## src/rtl/lcd_pkg.sv

```systemverilog
// Shared constants for the HD44780 LCD blocks: sequencer state codes, LUT word
// layout, the clear/home command range and default 50 MHz timing.
package lcd_pkg;

  typedef logic [2:0] lcd_state_t;

  localparam lcd_state_t ST_IDLE  = 3'd0;
  localparam lcd_state_t ST_FETCH = 3'd1;
  localparam lcd_state_t ST_LATCH = 3'd2;
  localparam lcd_state_t ST_SETUP = 3'd3;
  localparam lcd_state_t ST_PULSE = 3'd4;
  localparam lcd_state_t ST_WAIT  = 3'd5;
  localparam lcd_state_t ST_NEXT  = 3'd6;

  localparam int RS_BIT = 8;

  // Clear display (0x01) and return home (0x02/0x03) need the long execution wait
  localparam logic [7:0] CMD_LONG_FIRST = 8'h01;
  localparam logic [7:0] CMD_LONG_LAST  = 8'h03;

  localparam int DEF_SETUP_CYCLES     = 2;
  localparam int DEF_E_HIGH_CYCLES    = 12;
  localparam int DEF_WAIT_CYCLES      = 2000;
  localparam int DEF_LONG_WAIT_CYCLES = 80000;

  // Address register plus the LUT's one-cycle synchronous read
  localparam int FETCH_CYCLES = 2;

  function automatic logic is_long_cmd(input logic rs, input logic [7:0] code);
    return (rs == 1'b0) && (code >= CMD_LONG_FIRST) && (code <= CMD_LONG_LAST);
  endfunction

endpackage

```

## src/rtl/lcd_page_writer_if.sv

```systemverilog
// Page-writer bus: UI request/status, text LUT read port and LCD pins.
// The writer is the master; the surrounding system is the slave.
interface lcd_page_writer_if #(
  parameter int DATA_WIDTH      = 9,
  parameter int ADDR_WIDTH      = 6,
  parameter int PAGE_ADDR_WIDTH = 5
);

  logic                       start;
  logic [PAGE_ADDR_WIDTH-1:0] page_sel;
  logic                       busy;
  logic                       done;
  logic [ADDR_WIDTH-1:0]      lut_addr;
  logic [PAGE_ADDR_WIDTH-1:0] lut_page;
  logic [DATA_WIDTH-1:0]      lut_q;
  logic                       lcd_rs;
  logic                       lcd_rw;
  logic                       lcd_e;
  logic [7:0]                 lcd_data;

  modport master (
    input  start, page_sel, lut_q,
    output busy, done, lut_addr, lut_page, lcd_rs, lcd_rw, lcd_e, lcd_data
  );

  modport slave (
    output start, page_sel, lut_q,
    input  busy, done, lut_addr, lut_page, lcd_rs, lcd_rw, lcd_e, lcd_data
  );

endinterface

```

## src/rtl/lcd_delay_counter.sv

```systemverilog
// Down-counter for the sequencer's timed states: start loads N-1, and
// expired is high once the count has reached zero.
module lcd_delay_counter #(
  parameter int WIDTH = 17
) (
  input  logic             clk,
  input  logic             rst_n,
  input  logic             start,
  input  logic [WIDTH-1:0] load,
  output logic             expired
);

  logic [WIDTH-1:0] count_reg;

  always_ff @(posedge clk or negedge rst_n) begin
    if (!rst_n) begin
      count_reg <= '0;
    end else if (start) begin
      count_reg <= load;
    end else if (count_reg != '0) begin
      count_reg <= count_reg - WIDTH'(1);
    end
  end

  assign expired = (count_reg == '0);

endmodule

```

## src/rtl/lcd_page_writer.sv

```systemverilog
// Reads one page of the text LUT and writes every word to an HD44780 display,
// generating RS/data setup, the E strobe and the per-command execution wait.
module lcd_page_writer
  import lcd_pkg::*;
#(
  parameter int DATA_WIDTH       = 9,
  parameter int ADDR_WIDTH       = 6,
  parameter int PAGE_ADDR_WIDTH  = 5,
  parameter int ENTRIES          = 34,
  parameter int SETUP_CYCLES     = DEF_SETUP_CYCLES,
  parameter int E_HIGH_CYCLES    = DEF_E_HIGH_CYCLES,
  parameter int WAIT_CYCLES      = DEF_WAIT_CYCLES,
  parameter int LONG_WAIT_CYCLES = DEF_LONG_WAIT_CYCLES
) (
  input  logic                clk,
  input  logic                rst_n,
  lcd_page_writer_if.master   bus
);

  localparam int CNT_W = $clog2(LONG_WAIT_CYCLES + 1);

  localparam logic [CNT_W-1:0] FETCH_LOAD = CNT_W'(FETCH_CYCLES - 1);
  localparam logic [CNT_W-1:0] SETUP_LOAD = CNT_W'(SETUP_CYCLES - 1);
  localparam logic [CNT_W-1:0] PULSE_LOAD = CNT_W'(E_HIGH_CYCLES - 1);
  localparam logic [CNT_W-1:0] WAIT_LOAD  = CNT_W'(WAIT_CYCLES - 1);
  localparam logic [CNT_W-1:0] LONG_LOAD  = CNT_W'(LONG_WAIT_CYCLES - 1);

  localparam logic [ADDR_WIDTH-1:0] LAST_ADDR = ADDR_WIDTH'(ENTRIES - 1);

  lcd_state_t                 state_reg;
  lcd_state_t                 state_next;
  logic                       busy_reg;
  logic                       done_reg;
  logic [ADDR_WIDTH-1:0]      lut_addr_reg;
  logic [PAGE_ADDR_WIDTH-1:0] lut_page_reg;
  logic                       lcd_rs_reg;
  logic [7:0]                 lcd_data_reg;
  logic                       lcd_e_reg;
  logic                       long_wait_reg;

  logic                       cnt_start;
  logic [CNT_W-1:0]           cnt_load;
  logic                       cnt_expired;
  logic                       last_entry;
  logic [DATA_WIDTH-1:0]      word;

  assign word       = bus.lut_q;
  assign last_entry = (lut_addr_reg == LAST_ADDR);

  lcd_delay_counter #(
    .WIDTH (CNT_W)
  ) u_delay (
    .clk     (clk),
    .rst_n   (rst_n),
    .start   (cnt_start),
    .load    (cnt_load),
    .expired (cnt_expired)
  );

  // Each timed state is entered with its counter freshly loaded, so it is left
  // on the edge where the count has run down to zero.
  always_comb begin
    state_next = state_reg;
    cnt_start  = 1'b0;
    cnt_load   = '0;
    case (state_reg)
      ST_IDLE: begin
        if (bus.start) begin
          state_next = ST_FETCH;
          cnt_start  = 1'b1;
          cnt_load   = FETCH_LOAD;
        end
      end
      ST_FETCH: begin
        if (cnt_expired) begin
          state_next = ST_LATCH;
        end
      end
      ST_LATCH: begin
        state_next = ST_SETUP;
        cnt_start  = 1'b1;
        cnt_load   = SETUP_LOAD;
      end
      ST_SETUP: begin
        if (cnt_expired) begin
          state_next = ST_PULSE;
          cnt_start  = 1'b1;
          cnt_load   = PULSE_LOAD;
        end
      end
      ST_PULSE: begin
        if (cnt_expired) begin
          state_next = ST_WAIT;
          cnt_start  = 1'b1;
          cnt_load   = long_wait_reg ? LONG_LOAD : WAIT_LOAD;
        end
      end
      ST_WAIT: begin
        if (cnt_expired) begin
          state_next = ST_NEXT;
        end
      end
      ST_NEXT: begin
        if (last_entry) begin
          state_next = ST_IDLE;
        end else begin
          state_next = ST_FETCH;
          cnt_start  = 1'b1;
          cnt_load   = FETCH_LOAD;
        end
      end
      default: begin
        state_next = ST_IDLE;
      end
    endcase
  end

  always_ff @(posedge clk or negedge rst_n) begin
    if (!rst_n) begin
      state_reg     <= ST_IDLE;
      busy_reg      <= 1'b0;
      done_reg      <= 1'b0;
      lut_addr_reg  <= '0;
      lut_page_reg  <= '0;
      lcd_rs_reg    <= 1'b0;
      lcd_data_reg  <= 8'h00;
      lcd_e_reg     <= 1'b0;
      long_wait_reg <= 1'b0;
    end else begin
      state_reg <= state_next;
      done_reg  <= 1'b0;
      // E comes straight from a flop, high exactly while the FSM sits in PULSE
      lcd_e_reg <= (state_next == ST_PULSE);
      case (state_reg)
        ST_IDLE: begin
          if (bus.start) begin
            lut_page_reg <= bus.page_sel;
            lut_addr_reg <= '0;
            busy_reg     <= 1'b1;
          end
        end
        ST_LATCH: begin
          lcd_rs_reg    <= word[RS_BIT];
          lcd_data_reg  <= word[7:0];
          long_wait_reg <= is_long_cmd(word[RS_BIT], word[7:0]);
        end
        ST_NEXT: begin
          if (last_entry) begin
            lut_addr_reg <= '0;
            busy_reg     <= 1'b0;
            done_reg     <= 1'b1;
          end else begin
            lut_addr_reg <= lut_addr_reg + ADDR_WIDTH'(1);
          end
        end
        default: begin
        end
      endcase
    end
  end

  assign bus.busy     = busy_reg;
  assign bus.done     = done_reg;
  assign bus.lut_addr = lut_addr_reg;
  assign bus.lut_page = lut_page_reg;
  assign bus.lcd_rs   = lcd_rs_reg;
  assign bus.lcd_rw   = 1'b0;
  assign bus.lcd_e    = lcd_e_reg;
  assign bus.lcd_data = lcd_data_reg;

endmodule

```

## src/flat_wrapper.sv

```systemverilog
// flat-port wrapper written by rule: the top's interface ports become plain ports
module lcd_page_writer_flat import lcd_pkg::*;
#(
  parameter int DATA_WIDTH       = 9,
  parameter int ADDR_WIDTH       = 6,
  parameter int PAGE_ADDR_WIDTH  = 5,
  parameter int ENTRIES          = 34,
  parameter int SETUP_CYCLES     = DEF_SETUP_CYCLES,
  parameter int E_HIGH_CYCLES    = DEF_E_HIGH_CYCLES,
  parameter int WAIT_CYCLES      = DEF_WAIT_CYCLES,
  parameter int LONG_WAIT_CYCLES = DEF_LONG_WAIT_CYCLES
)
  (clk, rst_n, bus_start, bus_page_sel, bus_lut_q, bus_busy, bus_done, bus_lut_addr, bus_lut_page, bus_lcd_rs, bus_lcd_rw, bus_lcd_e, bus_lcd_data);
  lcd_page_writer_if #(.DATA_WIDTH(DATA_WIDTH), .ADDR_WIDTH(ADDR_WIDTH), .PAGE_ADDR_WIDTH(PAGE_ADDR_WIDTH)) bus_i ();
  input  logic clk;
  input  logic rst_n;
  input wire logic [$bits(bus_i.start)-1:0] bus_start;
  input wire logic [$bits(bus_i.page_sel)-1:0] bus_page_sel;
  input wire logic [$bits(bus_i.lut_q)-1:0] bus_lut_q;
  output wire logic [$bits(bus_i.busy)-1:0] bus_busy;
  output wire logic [$bits(bus_i.done)-1:0] bus_done;
  output wire logic [$bits(bus_i.lut_addr)-1:0] bus_lut_addr;
  output wire logic [$bits(bus_i.lut_page)-1:0] bus_lut_page;
  output wire logic [$bits(bus_i.lcd_rs)-1:0] bus_lcd_rs;
  output wire logic [$bits(bus_i.lcd_rw)-1:0] bus_lcd_rw;
  output wire logic [$bits(bus_i.lcd_e)-1:0] bus_lcd_e;
  output wire logic [$bits(bus_i.lcd_data)-1:0] bus_lcd_data;
  assign bus_i.start = bus_start;
  assign bus_i.page_sel = bus_page_sel;
  assign bus_i.lut_q = bus_lut_q;
  assign bus_busy = bus_i.busy;
  assign bus_done = bus_i.done;
  assign bus_lut_addr = bus_i.lut_addr;
  assign bus_lut_page = bus_i.lut_page;
  assign bus_lcd_rs = bus_i.lcd_rs;
  assign bus_lcd_rw = bus_i.lcd_rw;
  assign bus_lcd_e = bus_i.lcd_e;
  assign bus_lcd_data = bus_i.lcd_data;
  lcd_page_writer #(.DATA_WIDTH(DATA_WIDTH), .ADDR_WIDTH(ADDR_WIDTH), .PAGE_ADDR_WIDTH(PAGE_ADDR_WIDTH), .ENTRIES(ENTRIES), .SETUP_CYCLES(SETUP_CYCLES), .E_HIGH_CYCLES(E_HIGH_CYCLES), .WAIT_CYCLES(WAIT_CYCLES), .LONG_WAIT_CYCLES(LONG_WAIT_CYCLES)) u_core (.clk(clk), .rst_n(rst_n), .bus(bus_i));
endmodule
```

## config.mk

```make
export PLATFORM = ihp-sg13g2
export DESIGN_NAME = lcd_page_writer_flat
export DESIGN_NICKNAME = d
export VERILOG_FILES = /design/src/rtl/lcd_pkg.sv /design/src/rtl/lcd_page_writer_if.sv /design/src/rtl/lcd_delay_counter.sv /design/src/rtl/lcd_page_writer.sv /design/src/flat_wrapper.sv
export SDC_FILE = /design/constraint.sdc
export NUM_CORES = 1
export LEC_CHECK = 0
export ABC_CLOCK_PERIOD_IN_PS = 1600
export BUFFER_PORTS_ARGS = -buffer_cell sg13g2_buf_2
export CORE_MARGIN = 22
export CORE_UTILIZATION = 55
export DETAILED_ROUTE_END_ITERATION = 7
export GPL_ROUTABILITY_DRIVEN = 1
export PLACE_DENSITY = 0.81
export SYNTH_ARGS = -nofsm -noshare
export SYNTH_HDL_FRONTEND = slang
export SYNTH_SLANG_ARGS = --single-unit
```

## constraint.sdc

```tcl
create_clock -name clk -period 1.6 [get_ports clk]
set_input_delay 0.32 -clock clk [delete_from_list [all_inputs] [get_ports clk]]
set_output_delay 0.32 -clock clk [all_outputs]
set_load 0.02 [all_outputs]
```

Word-level counts from Yosys, hierarchy flattened

Cells that the tools add are included.

Bitwise operators: 1
Reductions and logical operators: 11
Muxes and demuxes: 27
Multiply operators: 0
Divide/modulo/power cells: 0
Shift-type cells: 0
Add/subtract/negate cells: 2
Equality and inequality tests: 10
Order comparisons: 2

Operators by type and width:

| operator                                                                          | number |
|---|---|
| 17-bit case mux with 5 select lines                                               | 1 |
| 17-bit 2-to-1 mux                                                                 | 4 |
| 3-bit case mux with 7 select lines                                                | 1 |
| 17-bit zero test                                                                  | 1 |
| 17-bit nonzero test                                                               | 1 |
| 17-bit by 1-bit subtractor with 17-bit output (second input constant)             | 1 |
| 3-bit 2-to-1 mux                                                                  | 5 |
| 3-bit equality test (second input constant)                                       | 4 |
| 6-bit 2-to-1 mux                                                                  | 2 |
| 6-bit case mux with 2 select lines                                                | 1 |
| 1-bit 2-to-1 mux                                                                  | 10 |
| 8-bit by 1-bit >= comparator with 1-bit output (second input constant)            | 1 |
| 8-bit by 2-bit less-or-equal comparator with 1-bit output (second input constant) | 1 |
| 6-bit by 1-bit adder with 6-bit output (second input constant)                    | 1 |
| 3-bit by 2-bit equality test with 1-bit output (second input constant)            | 2 |
| 6-bit equality test (second input constant)                                       | 1 |
| 4-bit 2-to-1 mux                                                                  | 1 |
| 1-bit case mux with 4 select lines                                                | 1 |
| 2-bit AND reduction                                                               | 2 |
| 2-bit nonzero test                                                                | 2 |
| 3-bit by 1-bit equality test with 1-bit output (second input constant)            | 1 |
| 3-bit zero test                                                                   | 1 |
| 3-bit AND reduction                                                               | 1 |
| 1-bit logical AND                                                                 | 2 |
| other kinds (5)                                                                   | 5 |

Output and inout port bits: 24
ROM bits: 0
Register bits: 44
Bits of input ports: 17
Memory bits (writable): 0
Word-level logic and storage cells: 63
Memories: 0
Bits in latches: 0

Depth between registers and ports, before layout

Gate-level depths: netlist of run 1.

Depth in word-level cells: 4
Mapped depth: 8
Gate-level depth less buffers: 6

Cells and area by module

Synthesis of run 1 repeated with hierarchy kept, for this count alone.

Cells, all modules: 224
Area total of the unflattened synthesis: 4080.4 sq um

Modules (own cells, without submodules):

| module            | instances | area each (sq um) | seq. area each (sq um) | cells an instance |
|---|---|---|---|---|
| lcd_page_writer   | 1         | 2218.9            | 1322.7                 | 107 |
| lcd_delay_counter | 1         | 1861.5            | 832.8                  | 117 |

Worst setup path after synthesis of run 1

Ideal clock, no wire load.

Path type: flip-flop to flip-flop
Start point: register u_core.lut_addr_reg[0] (netlist: u_core.bus.lut_addr[0])
End point: register u_core.u_delay.count_reg[11]
Required time: 1.469 ns
Path slack: 0.221 ns
Arrival: 1.248 ns
Clock period less this slack: 1.379 ns
Cell stages (with the launch flop): 8
Path buffers: 1
Library setup time: 0.131 ns
Cell sequence: dfrbpq_1 nand2b_1 or4_1 a221oi_1 and2_1 and2_1 buf_2 a21oi_1

Word-level cells in the longest chain between the ends: 4
Elaborated cells on any way between the ends: 5
Those cells by class: eq/ne: 1; mux: 3; reduce/logical: 1

Ends and longest elaborated chain:

| item                                                           | RTL line                | RTL |
|---|---|---|
| from (decl)                                                    | lcd_page_writer.sv:34   | `logic [ADDR_WIDTH-1:0] lut_addr_reg;` |
| from (signal assigned)                                         | lcd_page_writer.sv:153  | `lut_addr_reg <= lut_addr_reg + ADDR_WIDTH'(1);` |
| 6-bit equality test (*)                                        | lcd_page_writer.sv:48   | `assign last_entry = (lut_addr_reg == LAST_ADDR);` |
| 1-bit 2-to-1 mux (*)                                           | lcd_page_writer.sv:104  | `if (last_entry) begin` |
| 1-bit case mux with 4 select lines (*)                         | lcd_page_writer.sv:66   | `case (state_reg)` |
| 17-bit 2-to-1 mux / 2-bit nonzero test (equally long branches) | -                       |  |
| to (signal assigned)                                           | lcd_delay_counter.sv:19 | `count_reg <= load;` |
| to (signal assigned)                                           | lcd_delay_counter.sv:21 | `count_reg <= count_reg - WIDTH'(1);` |
| to (decl)                                                      | lcd_delay_counter.sv:13 | `logic [WIDTH-1:0] count_reg;` |

Every way passes the cells marked *; elsewhere a longest branch is shown, timed or not.
A chain may end at the register's enable or synchronous reset.

Worst setup path in the final report of run 1

Start point: register u_core.u_delay.count_reg[0]
End point: register u_core.u_delay.count_reg[13]

Word-level cells in the longest chain between the ends: 4
Elaborated cells on any way between the ends: 10
Those cells by class: add/sub: 1; mux: 6; reduce/logical: 3

Ends and longest elaborated chain:

| item |
|---|
| parallel branches: the longest is 4 deep, another holds 17-bit by 1-bit subtractor with 17-bit output |

Several ways; the timed one is not identified. The select of a mux whose other input is x is not followed.

==> results of run 1 <==
[metrics by stage]
step	hold WS, ns	utilization, %	power (mW)	setup WS, ns	instance area [um^2]
3_3_place_gp	0.294	63.8	1.50	0.283	4230
3_5_place_dp	0.295	63.8	1.50	0.259	4230
6_report	0.279	66.1	1.93	0.228	4380
2_1_floorplan	0.285	-	1.47	0.221	3850
4_1_cts	0.270	66.1	1.93	0.244	4380
5_1_grt	0.257	66.1	1.98	0.112	4380
[metal layers]
metal	vias to the layer above	share of wire [%]	GRT usage, %
Metal1	873	-	-
Metal2	684	53	15.4
Metal3	21	45	8.77
Metal4	0	2.1	0
Metal5	-	0	0
[cell type report]
class	instances	area, um^2
tie	1	7.26
clock buffer	9	131
timing repair buffer	54	463
clock inverter	4	21.8
multi-input combinational	153	1590
fill	318	2250
inverter	3	16.3
sequential	44	2160
[kinds of logic after synthesis]
group / count (synthesis)
AO/OA/AOI/OAI: 44
AND/OR/NAND/NOR: 84
buffers and inverters: 11
multiplexers: 16
flip-flops: 44
XOR/XNOR: 9
other: 1
[cell usage after synthesis, types with 3 or more instances]
master	count	area, um^2
nand2_1	23	167
nand2b_1	8	72.6
or2_1	3	27.2
nor4_1	3	32.7
and2_1	8	72.6
mux2_1	16	290
inv_1	3	16.3
nand3_1	5	45.4
o21ai_1	28	254
a21oi_1	11	99.8
nor3_1	6	54.4
xnor2_1	5	72.6
xor2_1	4	58.1
buf_4	3	43.5
nor2_1	12	87.1
buf_1	4	29.0
nor2b_1	6	54.4
dfrbpq_1	44	2160
[worst max-delay path, delay by kind of cell, from the launching register on]
| kind | cells | cell delay (ns) |
|---|---|---|
| AO/OA/AOI/OAI | 2 | 0.28 |
| flip-flops | 1 | 0.23 |
| AND/OR/NAND/NOR | 4 | 0.72 |
[final timing paths]
check,startpoint,to,slack (ns),cells after the start
worst max-delay path,u_core.u_delay.count_reg[0],u_core.u_delay.count_reg[13],0.23,6
worst max register to register,u_core.u_delay.count_reg[0],u_core.u_delay.count_reg[13],0.23,6
max in group asynchronous,rst_n,u_core.state_reg[0],0.86,3
min in group asynchronous,rst_n,u_core.u_delay.count_reg[2],0.33,1
worst min-delay path,bus_page_sel[0],u_core.bus.lut_page[0],0.28,2
worst min register to register,u_core.bus.busy,u_core.bus.busy,0.30,2
[power by group]
| group | switching, mW | internal (mW) |
|---|---|---|
| registers | 0 | 1.45 |
| clock network | 0.232 | 0.214 |
| logic | 0.0197 | 0.0131 |
| total | 0.251 | 1.68 |
==> impl_metrics.tcl, run 1 <==
set metrics [dict create \
    cts_tree "built" \
    fmax_mhz 729 \
    slew_headroom_pct 89.0 \
    synth-compound-area-share_pct 10.9 \
    grt_overflow 0 \
    setup_viol_count_final 0 \
    layout_commonest_cell "dfrbpq_1" \
    critical_path_class "reg2reg" \
    die-area_um2 16300 \
    largest_reg_flops 17 \
    firstDrtPassIters 4 \
    netlist_area_um2 3850 \
    place.gp.congestion 0.546 \
    cts_sinks 44 \
    p_per_area_nw_per_um2 440 \
    cts-buffers-inserted 9 \
    cts.repair.resized 0 \
    path_cells "nor4_2 -> nand4_1 -> nor2_2 -> and3_1 -> o21ai_1 -> a21oi_1" \
    portBuffers 39 \
    cp_max_fo 5 \
    ant_nets 0 \
    setup_tns_ns 0 \
    irDropWorstVdd_mv 2.90 \
    wirelength_um 6410 \
    clkTransAtPathRegs_ns 0.04 \
    coreArea_um2 6630 \
    io_pins 41 \
    cp-end-kind "register" \
    ys.warnings.count 1 \
    wl_per_cell_um 23.9 \
    syn_area_per_cell_um2 18.4 \
    synth_ff_type "dfrbpq_1" \
    metal2Wirelength_um 3420 \
    worstSkewPairLatency_ns 0.23 \
    drt-initial-drc-count 56 \
    cts.path.max_buffers 2 \
    leakagePower_nw 167 \
    start_util_pct 58.0 \
    hold_violations 0 \
    cp.required_ns 1.70 \
    synthMuxAreaShare_pct 7.55 \
    rows 21 \
    slowest_delay_ns 0.23 \
    wl_metal3_um 2860 \
    die_w_um 128 \
    period_share_pct 85.8 \
    grt_pass1_vias 1632 \
    synth_nets 226 \
    synthXorXnorAreaFrac_pct 3.40 \
    gr-usage-all-layers_pct 5.83 \
    synth.distinct_cells 30 \
    cp.arrival_ns 1.47 \
    finalNetCount 283 \
    rsz0062_at_grt "false" \
    taps 0 \
    antenna_found_initial 0 \
    netlist_instances 209 \
    synth_seq_area_share_pct 56.0 \
    final_cells 268 \
    cts.hold.buffers_added 0 \
    start_kind "register" \
    route.metal4.wl_um 137 \
    vias 1578 \
    worst_pin_slew_ns 0.275 \
    root_buffer "buf_4" \
    finalCriticalPeriod_ns 1.37 \
    synth_comb_area_leader "simple AND/OR/NAND/NOR gates" \
    dp_cells 255 \
    hpwl_um 5190 \
    areaGrowthSynthToFinish_pct 13.9 \
    grt_max_degree 9 \
    drive_gt1_share_pct 19.4 \
    synth-simple-area-share_pct 19.4 \
    status "complete, no violations" \
    ys_seq_elements 44 \
    drv_fanout 0 \
    layout_common_cells "44 x dfrbpq_1, 39 x buf_2, 28 x o21ai_1" \
    crit_slowest_cell "dfrbpq_1" \
    avgViaCountPerCell 5.89 \
    antenna_cells 0 \
    drc 0 \
    htree_num_levels 3 \
    cts_setup_buffers 0 \
    cap_violations 0 \
    dieHeight_um 128 \
    finClkSkew_ns 0.00394 \
    grt_pass1_wl_um 10200 \
    worstHoldPathType "in2reg" \
    drv_slew 0 \
]
No activity file was read; power rests on OpenSTA's default activity.
==> run 2: changes to the inputs <==
CORE_UTILIZATION = 56   (was 55)
MAX_ROUTING_LAYER = Metal4   (was unset)
SYNTH_HIERARCHICAL = 1   (was unset)
==> impl_metrics.tcl, run 2 <==
set metrics [dict create \
    status "complete, no violations" \
    root_buffer "buf_4" \
    post_synth_most_frequent_cells "44 x dfrbpq_1, 29 x o21ai_1, 21 x nand2_1" \
    worstSkewPairLatency_ns 0.23 \
    period_share_pct 90.2 \
    rr_worst_depth 8 \
    grt_pass1_vias 1851 \
    worst_pin_slew_ns 0.272 \
    setup_viol_count_final 0 \
    worstHoldPathType "in2reg" \
    cap_violations 0 \
    cp.required_ns 1.70 \
    htree_num_levels 3 \
    drt-initial-drc-count 96 \
    cp_max_fo 7 \
    setup_tns_ns 0 \
    rows 22 \
    syn_area_per_cell_um2 18.2 \
    slowest_delay_ns 0.23 \
    die_w_um 129 \
    vias 1821 \
    grt_overflow 0 \
    fmax_mhz 693 \
    fillers 359 \
    areaGrowthSynthToFinish_pct 14.8 \
    finalCriticalPeriod_ns 1.44 \
    layout_commonest_cell "dfrbpq_1" \
    cts_sinks 44 \
    cts_tree "built" \
    place.gp.congestion 0.614 \
    synth.most_common_cell "dfrbpq_1" \
    ant_nets 0 \
    cp-end-kind "register" \
    crit_slowest_cell "dfrbpq_1" \
    crit_top_cell "nand2b_1" \
    synth_seq_area_share_pct 52.8 \
    whs_path_depth 2 \
    netlist_instances 224 \
    start_kind "register" \
    busiest_layer "Metal2" \
    cp.depth 8 \
    antenna_found_initial 0 \
    p_per_area_nw_per_um2 411 \
    cp.arrival_ns 1.55 \
    synth_top_area_cell "dfrbpq_1" \
    layout_common_cells "44 x dfrbpq_1, 41 x buf_2, 29 x o21ai_1" \
    dieHeight_um 129 \
    yosys-top-cells-area "dfrbpq_1 53%, mux2_1 7.1%, o21ai_1 6.4%" \
    irDropWorstVdd_mv 4.02 \
    hpwl_um 5470 \
    wirelength_um 7020 \
    finClkSkew_ns 0.00682 \
    avgViaCountPerCell 6.19 \
    grtUsagemetal4_pct 0 \
    synth.distinct_cells 38 \
    gr-usage-metal3_pct 8.59 \
    finalNetCount 309 \
    path_delay_family "simple AND/OR/NAND/NOR gates" \
    taps 0 \
    rsz0062_at_grt "false" \
    portBuffers 39 \
    clkTransAtPathRegs_ns 0.05 \
    netlist_area_um2 4080 \
    firstDrtPassIters 4 \
    cts_setup_buffers 0 \
    wl_per_cell_um 23.9 \
    cts-buffers-inserted 9 \
    cts.repair.resized 0 \
    cts.hold.buffers_added 0 \
    grt_pass1_wl_um 11200 \
    grt_use_metal2_pct 17.3 \
    synth_ff_type "dfrbpq_1" \
    drc 0 \
    antenna_cells 0 \
    grt_max_degree 9 \
    cts.path.max_buffers 2 \
    ys_seq_elements 44 \
    slew_headroom_pct 89.2 \
    path_cells "nand2b_1 -> or4_1 -> nand2b_1 -> nand3b_1 -> buf_2 -> buf_1 -> or2_2 -> o21ai_1" \
    gr-usage-all-layers_pct 8.63 \
    die-area_um2 16700 \
    hold_violations 0 \
    io_pins 41 \
    critical_path_class "reg2reg" \
    drv_fanout 0 \
    start_util_pct 57.8 \
    synth_top_area_share_pct 52.8 \
    drive_gt1_share_pct 21.8 \
    cp_num_buf_inv 2 \
    drv_slew 0 \
    coreArea_um2 7070 \
    largest_reg_flops 17 \
    leakagePower_nw 172 \
    hold_ws_ns 0.285 \
    ys.warnings.count 5 \
]
run 2: report_power, final:
part	switching (mW)	internal (mW)
Sequential	0.00143	1.43
Clock	0.236	0.214
Combinational	0.0233	0.0166
run 2: worst paths after layout:
check | start | end | slack (ns)
worst max-delay path | u_core/bus.lut_addr[1] | u_core/u_delay/count_reg[0] | 0.16
worst min-delay path | bus_page_sel[2] | u_core/bus.lut_page[2] | 0.29
worst max register to register | u_core/bus.lut_addr[1] | u_core/u_delay/count_reg[0] | 0.16
worst min register to register | u_core/bus.busy | u_core/bus.busy | 0.29
max in group asynchronous | rst_n | u_core/bus.lcd_rs | 0.87
min in group asynchronous | rst_n | u_core/bus.lut_addr[4] | 0.32
run 2: cell families after synthesis:
group	after synthesis	share of synthesized area [%]
AOI/OAI and AO/OA	47	11.2
xor gates and xnor gates	6	2.13
buffers and inverters	16	3.60
DFF	44	52.8
muxes	17	7.60
other	1	0.178
and+or+nand+nor	93	22.5
run 2: per-layer routing:
layer / vias up / routed length (um)
Metal5: - / 0
Metal4: 0 / 183
Metal3: 33 / 2810
Metal2: 818 / 4030
Metal1: 970 / -
run 2: stage by stage:
stage | instances | cell area, um^2 | worst slack, ns | power, mW | util [%]
final | 294 | 4680 | 0.157 | 1.92 | 66.3
after global routing | 294 | 4680 | 0.0329 | 1.98 | 66.3
after CTS | 294 | 4680 | 0.167 | 1.94 | 66.3
after detailed placement | 281 | 4530 | 0.182 | 1.49 | 64.1
after global placement | 281 | 4530 | 0.211 | 1.49 | 64.1
after floorplan | 226 | 4100 | 0.0137 | 1.46 | -
run 2: worst reg2reg max path: cells and delay by family (launching register included):
family / cells / stage delay [ns]
buffers and inverters: 2 / 0.27
AOI/OAI and AO/OA: 1 / 0.09
DFF: 1 / 0.23
and+or+nand+nor: 5 / 0.72
run 2: layout make-up:
cell class              instances  area, um^2  area share, %
flip-flops and latches         44        2160           46.0
multi-input cells             163        1780           37.9
repair buffers                 64         539           11.5
clock buffers                   9         131           2.79
inverters                       7        39.9          0.852
clock inverters                 4        21.8          0.465
tie cells                       3        21.8          0.465
==> run 3: changes to the inputs <==
CORE_UTILIZATION = 40   (was 56)
PLACE_DENSITY = unset   (was 0.81)
==> impl_metrics.tcl, run 3 (synthesis results as in run 2) <==
set metrics [dict create \
    start_util_pct 41.2 \
    rows 26 \
    drv_slew 0 \
    slew_headroom_pct 90.2 \
    cts.hold.buffers_added 0 \
    crit_start "u_core/u_delay/count_reg[5]" \
    ant_nets 0 \
    cp_max_fo 8 \
    dieHeight_um 145 \
    grt_max_degree 9 \
    portBuffers 39 \
    rsz0062_at_grt "false" \
    cp-end-kind "register" \
    areaGrowthSynthToFinish_pct 16.2 \
    vias 1854 \
    cp.required_ns 1.68 \
    finalNetCount 317 \
    drv_fanout 0 \
    die_w_um 145 \
    place.gp.congestion 0.680 \
    critical_path_class "reg2reg" \
    antenna_found_initial 0 \
    cap_violations 0 \
    coreArea_um2 9910 \
    htree_num_levels 3 \
    taps 0 \
    fillers 579 \
    antenna_cells 0 \
    crit_slowest_cell "dfrbpq_1" \
    cp_num_buf_inv 3 \
    cts.path.max_buffers 2 \
    cts.repair.resized 0 \
    seq_area_um2 2160 \
    setup_viol_count_final 0 \
    path_delay_family "simple AND/OR/NAND/NOR gates" \
    clkTransAtPathRegs_ns 0.05 \
    firstDrtPassIters 4 \
    leakagePower_nw 347 \
    p_per_area_nw_per_um2 408 \
    final_cell_area_um2 4740 \
    grt_overflow 0 \
    setup_tns_ns 0 \
    multiInputGateArea_um2 1780 \
    cts-buffers-inserted 9 \
    grt_pass1_wl_um 11600 \
    largest_reg_flops 17 \
    drive_gt1_share_pct 20.9 \
    root_buffer "buf_4" \
    layout_commonest_cell "dfrbpq_1" \
    wirelength_um 7340 \
    avgViaCountPerCell 6.14 \
    cts_sinks 44 \
    worstHoldPathType "in2async" \
    layout_common_cells "44 x dfrbpq_1, 40 x buf_2, 32 x buf_1" \
    dpl_cell_area_um2 4590 \
    path_cells "nor4_2 -> nand3_1 -> nor2_2 -> inv_1 -> a21oi_2 -> nand3b_1 -> inv_2 -> buf_1 -> a221oi_1" \
    cts_setup_buffers 0 \
    gr-usage-all-layers_pct 6.81 \
    r2r_start "u_core/u_delay/count_reg[5]" \
    worstSkewPairLatency_ns 0.23 \
    finClkSkew_ns 0.00642 \
    hpwl_um 5700 \
    fmax_mhz 694 \
    io_pins 41 \
    irDropWorstVdd_mv 4.05 \
    period_share_pct 90.1 \
    status "complete, no violations" \
    start_kind "register" \
    worst_pin_slew_ns 0.245 \
    drt-initial-drc-count 106 \
    die-area_um2 21000 \
    grt_pass1_vias 1940 \
    hold_ws_ns 0.267 \
    drc 0 \
    hold_violations 0 \
    slowest_delay_ns 0.21 \
    cts_tree "built" \
    cp.arrival_ns 1.53 \
    finalCriticalPeriod_ns 1.44 \
    wl_per_cell_um 24.3 \
]
## run 3: changes by cell type in the layout (fill, tap and decap cells not counted)
| cell | change |
|---|---|
| buf_1 | +9 |
| buf_2 | -1 |
## run 3: worst register-to-register path, stage by stage (launching register included)
cell	delay, ns
dfrbpq_1	0.21
nor4_2	0.18
nand3_1	0.15
nor2_2	0.08
inv_1	0.08
a21oi_2	0.08
nand3b_1	0.11
inv_2	0.10
buf_1	0.15
a221oi_1	0.16
## run 3: routing by layer
metal | share of wire, % | vias to the layer above | global-route usage, % | wire [um]
Metal5 | 0 | - | - | 0
Metal4 | 4.2 | 0 | 0.0657 | 307
Metal3 | 48 | 54 | 8.26 | 3490
Metal2 | 48 | 821 | 11.6 | 3540
Metal1 | - | 979 | - | -
## run 3: worst paths after layout
check                                               to  slack [ns]  depth (start not counted)
max                        u_core/u_delay/count_reg[8]        0.16                          9
min                             u_core/bus.lut_page[1]        0.27                          1
max reg2reg                u_core/u_delay/count_reg[8]        0.16                          9
min reg2reg                            u_core/bus.busy        0.30                          2
max in group asynchronous  u_core/u_delay/count_reg[7]        0.83                          3
min in group clk                u_core/bus.lut_page[2]        0.29                          2
## run 3: metrics by stage
stage / setup slack, ns / power [mW] / instances / utilization [%]
CTS: 0.117 / 1.95 / 302 / 47.8
finish: 0.158 / 1.93 / 302 / 47.9
floorplan: 0.0137 / 1.46 / 226 / -
global route: 0.0149 / 1.99 / 302 / 47.9
detailed placement: 0.150 / 1.49 / 289 / 46.3
global placement: 0.209 / 1.49 / 289 / 46.3
## run 3: cell type report
class	instances	area share, %
clock buffer	9	2.76
tie	3	0.459
timing repair buffer	72	12.6
inverter	7	0.842
clock inverter	4	0.459
multi-input combinational	163	37.5
sequential	44	45.5
## run 3: power by group
| part | switching (mW) | total, mW | internal, mW |
|---|---|---|---|
| Combinational | 0.0241 | 0.0416 | 0.0174 |
| Sequential | 0.00161 | 1.43 | 1.43 |
| Clock | 0.243 | 0.457 | 0.214 |
